### config.mk
export PLATFORM = asap7
export DESIGN_NAME = crank_wheel_gen
export DESIGN_NICKNAME = d
export VERILOG_FILES = /design/src/rtl/efi_pkg.sv /design/src/rtl/crank_wheel_gen.sv
export SDC_FILE = /design/constraint.sdc
export NUM_CORES = 1
export LEC_CHECK = 0
export ABC_AREA = 1
export BUFFER_PORTS_ARGS = -buffer_cell BUFx2_ASAP7_75t_R
export CAP_MARGIN = 40
export CORE_ASPECT_RATIO = 2
export CORE_UTILIZATION = 56
export CORNER = WC
export CTS_CLUSTER_DIAMETER = 5
export CTS_CLUSTER_SIZE = 28
export DETAILED_ROUTE_END_ITERATION = 6
export PLACE_DENSITY_LB_ADDON = 0.12
export SLEW_MARGIN = 20
export SYNTH_ARGS = -nofsm -noshare
export SYNTH_HDL_FRONTEND = slang
export SYNTH_SLANG_ARGS = --single-unit
### constraint.sdc
# times in ps, capacitances in fF
create_clock -name clk -period 800 [get_ports clk]
set_clock_uncertainty 15 [all_clocks]
set_input_delay 40 -clock clk [delete_from_list [all_inputs] [get_ports clk]]
set_output_delay 40 -clock clk [all_outputs]
set_load 1 [all_outputs]
### src/rtl/efi_pkg.sv
// efi_pkg: definitions shared by the crank-wheel generator and the engine
// synchronizer.
//   CFG_W         - default width of the tooth-count / teeth-missing words,
//                   tooth index and revolution counter
//   PER_W         - default width of the tooth-period word
//   wheel_state_t - generator state encoding
//   cfg_valid()   - wheel geometry / speed sanity check
package efi_pkg;

  localparam int CFG_W = 16;
  localparam int PER_W = 32;

  typedef enum logic {
    ST_IDLE = 1'b0,
    ST_RUN  = 1'b1
  } wheel_state_t;

  // Arguments are 32 bits wide so callers with narrower or wider words can
  // zero-extend into them. A usable wheel needs at least two positions, at
  // least one real tooth, and a period long enough to hold a high half.
  function automatic logic cfg_valid(input logic [31:0] tooth_cnt,
                                     input logic [31:0] teeth_missing,
                                     input logic [31:0] tooth_period);
    return (tooth_cnt >= 32'd2) &&
           (teeth_missing < tooth_cnt) &&
           (tooth_period >= 32'd2);
  endfunction

endpackage

### src/rtl/crank_wheel_gen.sv
// crank_wheel_gen: missing-tooth crank trigger-wheel generator. Produces the
// digital equivalent of a conditioned VR sensor output for self-test and HIL.
//
// Ports
//   clk            in   system clock
//   reset          in   synchronous active-high reset
//   enable         in   run the wheel; low forces idle
//   tooth_cnt      in   tooth positions per revolution, gap included
//   teeth_missing  in   gap positions at the end of the revolution
//   tooth_period   in   clocks per tooth position
//   vr_out         out  tooth waveform, high for the first half of a real tooth
//   sync_pulse     out  one-clock strobe on the first clock of position 0
//   tooth_index    out  current position
//   rev_count      out  completed revolutions since start (wrapping)
//   running        out  high while in RUN
//   config_err     out  sticky invalid-configuration flag
//
// State table
//   state   | meaning
//   ST_IDLE | outputs low, counters cleared, waiting for enable + valid config
//   ST_RUN  | wheel turning: phase/position/revolution counters advancing
module crank_wheel_gen #(
  parameter int CFG_W = efi_pkg::CFG_W,
  parameter int PER_W = efi_pkg::PER_W
) (
  input  logic             clk,
  input  logic             reset,
  input  logic             enable,
  input  logic [CFG_W-1:0] tooth_cnt,
  input  logic [CFG_W-1:0] teeth_missing,
  input  logic [PER_W-1:0] tooth_period,
  output logic             vr_out,
  output logic             sync_pulse,
  output logic [CFG_W-1:0] tooth_index,
  output logic [CFG_W-1:0] rev_count,
  output logic             running,
  output logic             config_err
);

  import efi_pkg::*;

  wheel_state_t     r_state,  w_state_n;
  logic [PER_W-1:0] r_phase,  w_phase_n;
  logic [PER_W-1:0] r_period, w_period_n;
  logic [CFG_W-1:0] r_pos,    w_pos_n;
  logic [CFG_W-1:0] r_cnt,    w_cnt_n;
  logic [CFG_W-1:0] r_miss,   w_miss_n;
  logic [CFG_W-1:0] r_rev,    w_rev_n;
  logic             r_vr,     w_vr_n;
  logic             r_sync,   w_sync_n;
  logic             r_run,    w_run_n;
  logic             r_err,    w_err_n;

  logic             w_cfg_ok;
  logic             w_period_ok;
  logic             w_pos_end;
  logic             w_rev_end;
  logic [CFG_W-1:0] w_pos_inc;
  logic [PER_W-1:0] w_phase_inc;
  logic [CFG_W-1:0] w_real_teeth;

  assign w_cfg_ok     = cfg_valid(32'(tooth_cnt), 32'(teeth_missing),
                                  32'(tooth_period));
  assign w_period_ok  = (tooth_period >= PER_W'(2));
  assign w_pos_end    = (r_phase == r_period - PER_W'(1));
  assign w_rev_end    = (r_pos == r_cnt - CFG_W'(1));
  assign w_pos_inc    = r_pos + CFG_W'(1);
  assign w_phase_inc  = r_phase + PER_W'(1);
  assign w_real_teeth = r_cnt - r_miss;

  always_comb begin
    w_state_n  = r_state;
    w_phase_n  = r_phase;
    w_period_n = r_period;
    w_pos_n    = r_pos;
    w_cnt_n    = r_cnt;
    w_miss_n   = r_miss;
    w_rev_n    = r_rev;
    w_vr_n     = 1'b0;
    w_sync_n   = 1'b0;
    w_run_n    = 1'b0;
    w_err_n    = r_err;

    unique case (r_state)
      ST_IDLE: begin
        w_phase_n = '0;
        w_pos_n   = '0;
        w_rev_n   = '0;
        if (enable) begin
          if (w_cfg_ok) begin
            // Valid config guarantees position 0 is a real tooth and the
            // half-period is at least one clock, so the first sample is high.
            w_state_n  = ST_RUN;
            w_cnt_n    = tooth_cnt;
            w_miss_n   = teeth_missing;
            w_period_n = tooth_period;
            w_vr_n     = 1'b1;
            w_sync_n   = 1'b1;
            w_run_n    = 1'b1;
            w_err_n    = 1'b0;
          end else begin
            w_err_n = 1'b1;
          end
        end
      end

      ST_RUN: begin
        if (!enable) begin
          // Enable drop beats everything, including a pending wrap.
          w_state_n = ST_IDLE;
          w_phase_n = '0;
          w_pos_n   = '0;
          w_rev_n   = '0;
        end else if (w_pos_end && w_rev_end) begin
          if (w_cfg_ok) begin
            w_phase_n  = '0;
            w_pos_n    = '0;
            w_cnt_n    = tooth_cnt;
            w_miss_n   = teeth_missing;
            w_period_n = tooth_period;
            w_rev_n    = r_rev + CFG_W'(1);
            w_vr_n     = 1'b1;
            w_sync_n   = 1'b1;
            w_run_n    = 1'b1;
          end else begin
            w_state_n = ST_IDLE;
            w_phase_n = '0;
            w_pos_n   = '0;
            w_rev_n   = '0;
            w_err_n   = 1'b1;
          end
        end else if (w_pos_end) begin
          // Mid-revolution only the period is re-latched. A period too short
          // to form a tooth is flagged and the previous period kept; the
          // revolution boundary check then takes the wheel down.
          w_phase_n = '0;
          w_pos_n   = w_pos_inc;
          if (w_period_ok) begin
            w_period_n = tooth_period;
          end else begin
            w_err_n = 1'b1;
          end
          w_vr_n  = (w_pos_inc < w_real_teeth);
          w_run_n = 1'b1;
        end else begin
          w_phase_n = w_phase_inc;
          w_vr_n    = (r_pos < w_real_teeth) && (w_phase_inc < (r_period >> 1));
          w_run_n   = 1'b1;
        end
      end

      default: begin
        w_state_n = ST_IDLE;
      end
    endcase
  end

  always_ff @(posedge clk) begin
    if (reset) begin
      r_state  <= ST_IDLE;
      r_phase  <= '0;
      r_period <= '0;
      r_pos    <= '0;
      r_cnt    <= '0;
      r_miss   <= '0;
      r_rev    <= '0;
      r_vr     <= 1'b0;
      r_sync   <= 1'b0;
      r_run    <= 1'b0;
      r_err    <= 1'b0;
    end else begin
      r_state  <= w_state_n;
      r_phase  <= w_phase_n;
      r_period <= w_period_n;
      r_pos    <= w_pos_n;
      r_cnt    <= w_cnt_n;
      r_miss   <= w_miss_n;
      r_rev    <= w_rev_n;
      r_vr     <= w_vr_n;
      r_sync   <= w_sync_n;
      r_run    <= w_run_n;
      r_err    <= w_err_n;
    end
  end

  assign vr_out      = r_vr;
  assign sync_pulse  = r_sync;
  assign tooth_index = r_pos;
  assign rev_count   = r_rev;
  assign running     = r_run;
  assign config_err  = r_err;

endmodule

==> reports/results.ini, run 1 <==
[setup_path]
worstPathRequired_ps = 867
critPathKind = reg -> reg
crit_start = r_period[0]$_SDFFE_PP0P_
startpoint_type = flip-flop
r2r_end = r_period[7]$_SDFFE_PP0P_
r2r_slack_ps = 12
worst_r2r_startpoint = r_period[0]$_SDFFE_PP0P_
cpPeakStageDelay_ps = 88
worst_path_max_delay_cell = DFFHQNx1
endpoint_kind = flip-flop
crit_arrival_ps = 855
path_max_fanout = 9
path_cells = BUFx3 -> NAND3x2 -> NOR3x2 -> NAND3x2 -> NOR2x1 -> XOR2x2 -> NAND2x1 -> OA21x2 -> NAND2x1 -> NOR2x2 -> NAND3x1 -> OAI21x1 -> BUFx6f -> OAI21x1 -> BUFx6f -> BUFx6f -> OAI21x1 -> AOI21x1
critPathTopFamily = simple AND/OR/NAND/NOR gates
crit_cells = 18
crit_buf_inv = 4
crit_end = r_period[7]$_SDFFE_PP0P_
worstRegToRegCells = 18

[drt]
dr.first_iter.drc_count = 189
first_pass_iters = 4
num_vias = 14163
viasPerCell = 6.56
drt_wl_total_um = 4420
postRouteAntennaNets = 0
drc = 0
avgRoutedWirePerCell_um = 2.04

[placement]
port_buffers = 102
gp_congestion = 0.613
hpwlAfterDp_um = 3550
place_ws_ps = -4.11

[global_route]
grt_max_degree = 41
grt_pass1_vias = 13791
grt_first_pass_wirelength_um = 6740
grt_overflow = 0
grt_usage = 0.126

[floorplanning]
initial_utilization = 0.567
core_sq_um = 339
fp.dieW_um = 15.1
std_cell_rows = 96
ios = 103
die_y_um = 28.2
die-area_sq_um = 426

[logic_synthesis]
synthFlopType = DFFHQNx1
async_reset_ff_frac = 0
yosysSeqAreaShare = 0.200
synthesis.nets = 1714
ys_seq_elements = 132
ys.warnings.count = 1
synth_cell_type_count = 41
syn_area_sq_um = 192
synthCells = 1646
avgSynthCellArea_sq_um = 0.117

[power_and_ir_drop]
power_uw = 728
cellPowerDensity_mw_per_mm2 = 3190
leakage_nw = 2800
vdd_drop_max_v = 0.00204

[clock_network]
clk_latency_ps = 116
numClockSinks = 132
cts_tree = built
numCtsBuffers = 17
htree_levels = 4
clock_path_buffers = 2
root_buffer = BUFx8
path_clk_slew_ps = 20

[timing]
setup_viol = 0
final_max_slew_viol_count = 0
hold_slack_ps = 4.11
max_freq_mhz = 1270
finalCritPeriodShare = 0.985
setup_slack_ps = 12.3
rsz0062_at_grt = true
max_slew_margin = 0.370
period_needed_ps = 788
finalHoldViolations = 0
worstMarginPinSlew_ps = 202

[layout]
n_antenna_cell = 0
layout_common_cells = BUFx2 (323), INVx1 (234), NOR2x1 (198), NAND2x1 (194), AOI21x1 (139)
fin_nets = 2022
layout_commonest_cell = BUFx2
layout-drive-gt1-share = 0.369
syn_to_final_growth_pct = 18.6

[hold_path]
hp-class = in -> reg
hold_depth = 4

[job]
maxCapViolations = 0

[run_status]
status = complete, no violations

synthesized netlist by cell type (3+ instances only):
| cell | n | area, sq um |
|---|---|---|
| OR2x2 | 5 | 0.437 |
| NAND2x2 | 11 | 1.60 |
| DFFHQNx1 | 132 | 38.5 |
| OR4x1 | 13 | 1.33 |
| OR3x1 | 11 | 0.962 |
| AOI22x1 | 3 | 0.437 |
| NOR2x1 | 202 | 17.7 |
| INVx1 | 235 | 10.3 |
| AO22x1 | 8 | 1.05 |
| OAI21x1 | 97 | 11.3 |
| BUFx4f | 4 | 0.467 |
| AOI211x1 | 5 | 0.875 |
| BUFx3 | 17 | 1.49 |
| BUFx2 | 27 | 1.97 |
| OAI22x1 | 9 | 1.31 |
| AND3x1 | 43 | 3.76 |
| AND4x1 | 6 | 0.612 |
| OA21x2 | 60 | 6.12 |
| INVx2 | 10 | 0.583 |
| NAND3x2 | 7 | 2.04 |
| XOR2x2 | 110 | 17.6 |
| BUFx6f | 10 | 1.46 |
| AO21x1 | 37 | 3.24 |
| MAJx2 | 22 | 2.89 |
| NOR3x1 | 31 | 4.97 |
| XNOR2x2 | 22 | 3.53 |
| NOR2x2 | 6 | 0.875 |
| NAND2x1 | 197 | 17.2 |
| AOI21x1 | 139 | 16.2 |
| AND2x2 | 74 | 6.47 |
| BUFx4 | 3 | 0.306 |
| NAND3x1 | 79 | 12.7 |
registers in the layout, summed over array words and instances (netlist names):
name	count
vr_out	1
config_err	1
sync_pulse	1
running	1
r_miss	16
r_period	32
r_phase	32
rev_count	16
tooth_index	16
r_cnt	16
final cells by class:
type | instances | area (sq um)
multi-input combinational | 1207 | 138
sequential | 132 | 38.5
clock buffer | 28 | 8.05
inverter | 246 | 10.9
tap | 192 | 5.60
timing repair buffer | 350 | 26.9
clock inverter | 4 | 0.408
fill | 1891 | 111
metrics by stage:
stage	std cells	TNS (ps)	utilization	instance area, sq um
6_report	2159	0	0.673	228
3_5_place_dp	1947	-44.6	0.606	205
2_1_floorplan	1646	0	-	192
3_3_place_gp	1947	0	0.606	205
4_1_cts	2122	0	0.662	224
5_1_grt	2159	-104	0.673	228
worst min-delay path: cells and delay by family:
family                 cells  cell delay, ps
buffers and inverters      3              81
AOI/OAI and AO/OA          1              34
worst min-delay path by stage:
stage	startpoint	end	slack (ps)
global placement	tooth_index[4]$_SDFFE_PP0P_	tooth_index[4]$_SDFFE_PP0P_	62
floorplan	tooth_period[1]	r_period[1]$_SDFFE_PP0P_	42
CTS	tooth_cnt[4]	r_cnt[4]$_SDFFE_PP0P_	0.04
finish	teeth_missing[15]	r_miss[15]$_SDFFE_PP0P_	4
detailed placement	tooth_index[6]$_SDFFE_PP0P_	tooth_index[6]$_SDFFE_PP0P_	62
global route	teeth_missing[15]	r_miss[15]$_SDFFE_PP0P_	0.5
where the power goes:
part	switching [mW]	internal (mW)	leakage [nW]
clock	0.0774	0.170	181
sequential	0.00855	0.166	345
combinational	0.171	0.132	2270
metal layers:
metal  global-route usage  up-vias  routed length (um)
M3                  0.331      530                2750
M7                      0        -                   0
M1                      -     5879                   -
M5                 0.0368        0                 152
M2                  0.202     7659                1230
M6                      0        0                   0
M4                 0.0279       95                 277
what timing repair did:
item	CTS	global route
endpoints found under the setup margin	60	117
pin swaps	0	27
cloned	0	3
resized for setup	1	22
hold buffers	143	0
hold endpoints to repair	67	0
setup buffers	0	34
kinds of logic (layout without fill, tap and decap cells):
logic type,Yosys count,in the layout,synth area share
AND/OR/NAND/NOR,689,690,0.372
AO/OA/AOI/OAI,362,362,0.214
buffers and inverters,308,628,0.0879
XOR/XNOR,132,132,0.110
flip-flops,132,132,0.200
adder cells (fa/ha/maj),23,23,0.0161
No activity file was read; power rests on OpenSTA's default activity.
==> run 2: changes to the inputs <==
CORE_UTILIZATION = 60   (was 56)
SETUP_SLACK_MARGIN = 2.0   (was unset)
clock period = 870 ps   (was 800 ps; I/O delays follow)
==> run 2 against run 1 <==
Clock-buffer cell count grew 1. Combinational power decreased by 13%. Global-route usage grew 0.51 points. First-iteration DRC count is 24% lower. Design area down 2.4%. Utilization grew 3.1 points. Maximum frequency shrank 5.5%. Largest cell class unchanged.
==> reports/results.ini, run 2 (synthesis results as in run 1) <==
[run_status]
status = complete, no violations

[drt]
postRouteAntennaNets = 0
drc = 0
first_pass_iters = 4
viasPerCell = 6.62
num_vias = 13805
drt_wl_total_um = 4210
dr.first_iter.drc_count = 144
avgRoutedWirePerCell_um = 2.02

[setup_path]
worst_r2r_startpoint = r_period[13]$_SDFFE_PP0P_
crit_end = r_period[3]$_SDFFE_PP0P_
worst_path_max_delay_cell = DFFHQNx1
worstPathRequired_ps = 938
endpoint_kind = flip-flop
crit_buf_inv = 3
startpoint_type = flip-flop
critPathKind = reg -> reg
path_max_fanout = 19
crit_cells = 19
worstRegToRegCells = 19
crit_arrival_ps = 901
r2r_end = r_period[3]$_SDFFE_PP0P_
cpPeakStageDelay_ps = 99
critPathTopFamily = simple AND/OR/NAND/NOR gates
path_cells = NAND2x1 -> NOR2x1 -> NAND2x2 -> INVx1 -> NAND3x2 -> NOR2x1 -> XOR2x2 -> OAI21x1 -> NOR2x1 -> NAND2x1 -> NOR2x2 -> NAND2x1 -> OAI21x1 -> NAND2x1 -> INVx2 -> OAI21x1 -> BUFx5 -> OAI21x1 -> AOI21x1
r2r_slack_ps = 37
crit_start = r_period[13]$_SDFFE_PP0P_

[global_route]
use_m2 = 0.210
grtUsagem4 = 0.0238
grt_max_degree = 47
grt_use_m3 = 0.344
grt_overflow = 0
grt_pass1_vias = 13795
grt-busiest-layer = M3
grt_first_pass_wirelength_um = 6600
grt_usage = 0.132

[clock_network]
root_buffer = BUFx8
clock_path_buffers = 2
path_clk_slew_ps = 19
cts_tree = built
htree_levels = 4
numClockSinks = 132
numCtsBuffers = 17
clk_latency_ps = 115

[layout]
layout-drive-gt1-share = 0.342
n_antenna_cell = 0
layout_common_cells = BUFx2 (269), INVx1 (235), NOR2x1 (201), NAND2x1 (197), AOI21x1 (139)
largestRegisters = r_period: 32 flops, r_phase: 32 flops
stdcell_area_sq_um = 222
syn_to_final_growth_pct = 15.7
fin_nets = 1955
utilization = 0.704
fillCellCount = 1728
fin_cells = 2085
layout_commonest_cell = BUFx2

[timing]
worstMarginPinSlew_ps = 200
final_max_slew_viol_count = 0
setup_tns_ps = 0
finalCritPeriodShare = 0.958
rsz0062_at_grt = false
setup_slack_ps = 36.9
max_freq_mhz = 1200
max_slew_margin = 0.376
setup_viol = 0
finalHoldViolations = 0
period_needed_ps = 833

[placement]
gp_congestion = 0.597
port_buffers = 102
dp.cells = 1920
place_ws_ps = 35.7
placed_area_sq_um = 203
hpwlAfterDp_um = 3450

[floorplanning]
die-area_sq_um = 400
std_cell_rows = 93
ios = 103
die_y_um = 27.3
core_sq_um = 316
initial_utilization = 0.608
fp.dieW_um = 14.7

[power_and_ir_drop]
leakage_nw = 2700
cellPowerDensity_mw_per_mm2 = 3040
vdd_drop_max_v = 0.00158

[hold_path]
hp-class = in -> reg

[job]
maxCapViolations = 0

## run 2: cell types whose count changed in the layout (fill, tap and decap cells not counted), sizes merged
cell  delta
NOR3     -1
BUF     -65
INV      -2
## run 2: worst min-delay path by stage
stage / end / depth (start not counted) / slack, ps / startpoint
after floorplan: r_period[1]$_SDFFE_PP0P_ / 2 / 45 / tooth_period[1]
after global placement: tooth_index[6]$_SDFFE_PP0P_ / 1 / 62 / tooth_index[6]$_SDFFE_PP0P_
after detailed placement: tooth_index[6]$_SDFFE_PP0P_ / 1 / 63 / tooth_index[6]$_SDFFE_PP0P_
after CTS: r_miss[1]$_SDFFE_PP0P_ / 4 / 1 / teeth_missing[1]
after global routing: r_miss[1]$_SDFFE_PP0P_ / 4 / 1 / teeth_missing[1]
final: r_cnt[0]$_SDFFE_PP0P_ / 4 / 6 / tooth_cnt[0]
## run 2: per-layer routing
metal	wire length, um	vias up	part of all wire
M1	-	5742	-
M2	1190	7463	0.28
M3	2610	494	0.62
M4	234	106	0.056
M5	171	0	0.041
M6	0	0	0
M7	0	-	0
## run 2: timing repair
item / 4_1_cts / 5_1_grt
setup buffers: 0 / 4
resized for setup: 0 / 2
hold buffers: 130 / 0
endpoints found under the setup margin: 0 / 55
endpoints found under the hold margin: 69 / 0
## run 2: worst register-to-register path, stage delays in order (launching register included)
cell      delay (ps)
DFFHQNx1          99
NAND2x1           43
NOR2x1            35
NAND2x2           34
INVx1             44
NAND3x2           50
NOR2x1            36
XOR2x2            55
OAI21x1           23
NOR2x1            26
NAND2x1           30
NOR2x2            25
NAND2x1           30
OAI21x1           41
NAND2x1           47
INVx2             29
OAI21x1           19
BUFx5             64
OAI21x1           36
AOI21x1           21
## run 2: final cells by class
class | count | area (sq um) | area share
timing repair buffer | 284 | 21.4 | 0.0961
tap | 186 | 5.42 | 0.0244
clock buffer | 29 | 9.04 | 0.0407
inverter | 246 | 10.9 | 0.0492
sequential | 132 | 38.5 | 0.173
multi-input combinational | 1206 | 137 | 0.615
clock inverter | 2 | 0.233 | 0.00105
## run 2: metrics by stage
stage          hold slack, ps  power [mW]
5_1_grt                  1.21       0.694
3_3_place_gp             61.8       0.419
6_report                 6.19       0.676
2_1_floorplan            45.1       0.392
4_1_cts                  1.38       0.675
3_5_place_dp             62.8       0.422
## run 2: power breakdown
part	total, mW	switching [mW]	internal [mW]
registers	0.161	0.00863	0.152
logic	0.266	0.152	0.112
clock network	0.248	0.0708	0.177
total	0.676	0.231	0.442
==> run 3: changes to the inputs <==
HOLD_SLACK_MARGIN = 6.0   (was unset)
RECOVER_POWER = 25   (was unset)
REMOVE_ABC_BUFFERS = 1   (was unset)
==> run 3 against run 2 <==
Setup slack got worse by 5.4 ps. Wire length up 3.5%. First-iteration DRC count rose by 32%. Die area unchanged. Maximum frequency decreased by 0.64%. Non-clock buffer count rose by 47. Global-route usage up 0.46 points. Sequential power about the same. Via count up 3.1%.
==> reports/results.ini, run 3 (synthesis results as in run 1) <==
[run_status]
status = complete, no violations

[layout]
multi_input_area_sq_um = 137
syn_to_final_growth_pct = 16.5
stdcell_area_sq_um = 224
seq_area_sq_um = 38.5
n_antenna_cell = 0
layout_commonest_cell = BUFx2
largestRegisters = r_period: 32 flops, r_phase: 32 flops
fin_cells = 2133
layout_common_cells = BUFx2 (314), INVx1 (235), NOR2x1 (202), NAND2x1 (197), AOI21x1 (139)
fillCellCount = 1732
layout-drive-gt1-share = 0.357
fin_nets = 2002

[power_and_ir_drop]
leakage_nw = 2730
p_int_uw = 397
power_frac_seq = 0.254
swShare = 0.369
power.share.clock = 0.314
p_comb_frac = 0.432
switching_power_uw = 233
vdd_drop_max_v = 0.00148
cellPowerDensity_mw_per_mm2 = 2830

[clock_network]
clk_latency_ps = 115
path_clk_slew_ps = 19
numClockSinks = 132
cts_tree = built
clock_path_buffers = 2
root_buffer = BUFx8
numCtsBuffers = 17
htree_levels = 4

[placement]
hpwlAfterDp_um = 3500
gp_congestion = 0.610
dp.cells = 1923
port_buffers = 102
placed_area_sq_um = 203

[timing]
max_slew_margin = 0.359
max_freq_mhz = 1190
hold_slack_ps = 11.1
period_needed_ps = 838
setup_viol = 0
final_max_slew_viol_count = 0
finalCritPeriodShare = 0.964
finalHoldViolations = 0
worstMarginPinSlew_ps = 205
rsz0062_at_grt = false

[drt]
wl_m2_um = 1190
drt_wl_total_um = 4350
first_pass_iters = 4
viasPerCell = 6.67
postRouteAntennaNets = 0
num_vias = 14236
wl_m3_um = 2720
dr.first_iter.drc_count = 190
avgRoutedWirePerCell_um = 2.04
m4_length_um = 249
drc = 0

[setup_path]
path_cells = AND2x2 -> NAND2x1 -> NOR2x1 -> NAND3x2 -> NOR2x1 -> NAND2x2 -> NOR2x1 -> NOR2x1 -> NAND2x1 -> NAND2x1 -> NOR2x2 -> NAND3x1 -> OAI21x1 -> BUFx3 -> NAND2x2 -> BUFx4f -> NAND3x1 -> BUFx2 -> AOI21x1
cpPeakStageDelay_ps = 100
path_max_fanout = 9
cpMostUsedCell = NOR2x1
endpoint_kind = flip-flop
critPathKind = reg -> reg
worst_path_max_delay_cell = DFFHQNx1
startpoint_type = flip-flop
worstPathRequired_ps = 938
crit_arrival_ps = 906

[floorplanning]
std_cell_rows = 93
core_sq_um = 316
die_y_um = 27.3
initial_utilization = 0.608
die-area_sq_um = 400
ios = 103
fp.dieW_um = 14.7

[job]
maxCapViolations = 0

[global_route]
grt_usage = 0.136
grt_max_degree = 45
grtUsagem4 = 0.0292
grt_overflow = 0
use_m2 = 0.212
grt_pass1_vias = 14334
grt_first_pass_wirelength_um = 6840
grt-busiest-layer = M3
grt_use_m3 = 0.360

[hold_path]
hp-class = in -> reg

## run 3: what timing repair did
action / 4_1_cts / 5_1_grt
gates resized for setup: 0 / 8
hold buffers: 173 / 0
setup buffers: 0 / 5
endpoints found under the setup margin: 0 / 16
hold endpoints to repair: 65 / 0
## run 3: final timing paths
kind	start	to	slack (ps)	cells after the start
max reg2reg	r_period[25]$_SDFFE_PP0P_	r_period[0]$_SDFFE_PP0P_	32	19
max	r_period[25]$_SDFFE_PP0P_	r_period[0]$_SDFFE_PP0P_	32	19
min reg2reg	tooth_index[4]$_SDFFE_PP0P_	tooth_index[4]$_SDFFE_PP0P_	65	1
min	enable	config_err$_SDFFE_PP0P_	11	6
## run 3: worst max-delay path, delay by kind of cell, from the launching register on
family	cells	cell delay, ps
flops	1	100
buf+inv	3	143
compound gates	2	60
simple gates	14	479
## run 3: metrics by stage
stage                util  total power [mW]  TNS, ps  worst slack (ps)
floorplan               -             0.383    -5038             -95.1
global placement    0.644             0.421        0              56.3
detailed placement  0.644             0.424        0              49.4
CTS                 0.707             0.632        0              16.4
global route        0.708             0.652        0              4.76
finish              0.708             0.633        0              31.6
## run 3: per-layer routing
layer / part of all wire / vias up
M7: 0 / -
M1: - / 5838
M4: 0.057 / 115
M6: 0 / 0
M2: 0.27 / 7759
M5: 0.043 / 2
M3: 0.63 / 522
## run 3: cell type report
class	count	share of cell area
clock inverter	8	0.00332
clock buffer	24	0.0292
timing repair buffer	331	0.111
multi-input combinational	1206	0.611
inverter	246	0.0489
tap	186	0.0242
sequential	132	0.172
## run 3: power groups by stage
| stage | clock network [mW] | logic, mW | registers [mW] |
|---|---|---|---|
| after floorplan | 0 | 0.217 | 0.167 |
| after global placement | 0 | 0.256 | 0.165 |
| after detailed placement | 0 | 0.259 | 0.165 |
| after CTS | 0.200 | 0.271 | 0.161 |
| after global routing | 0.205 | 0.285 | 0.161 |
| final | 0.199 | 0.273 | 0.161 |
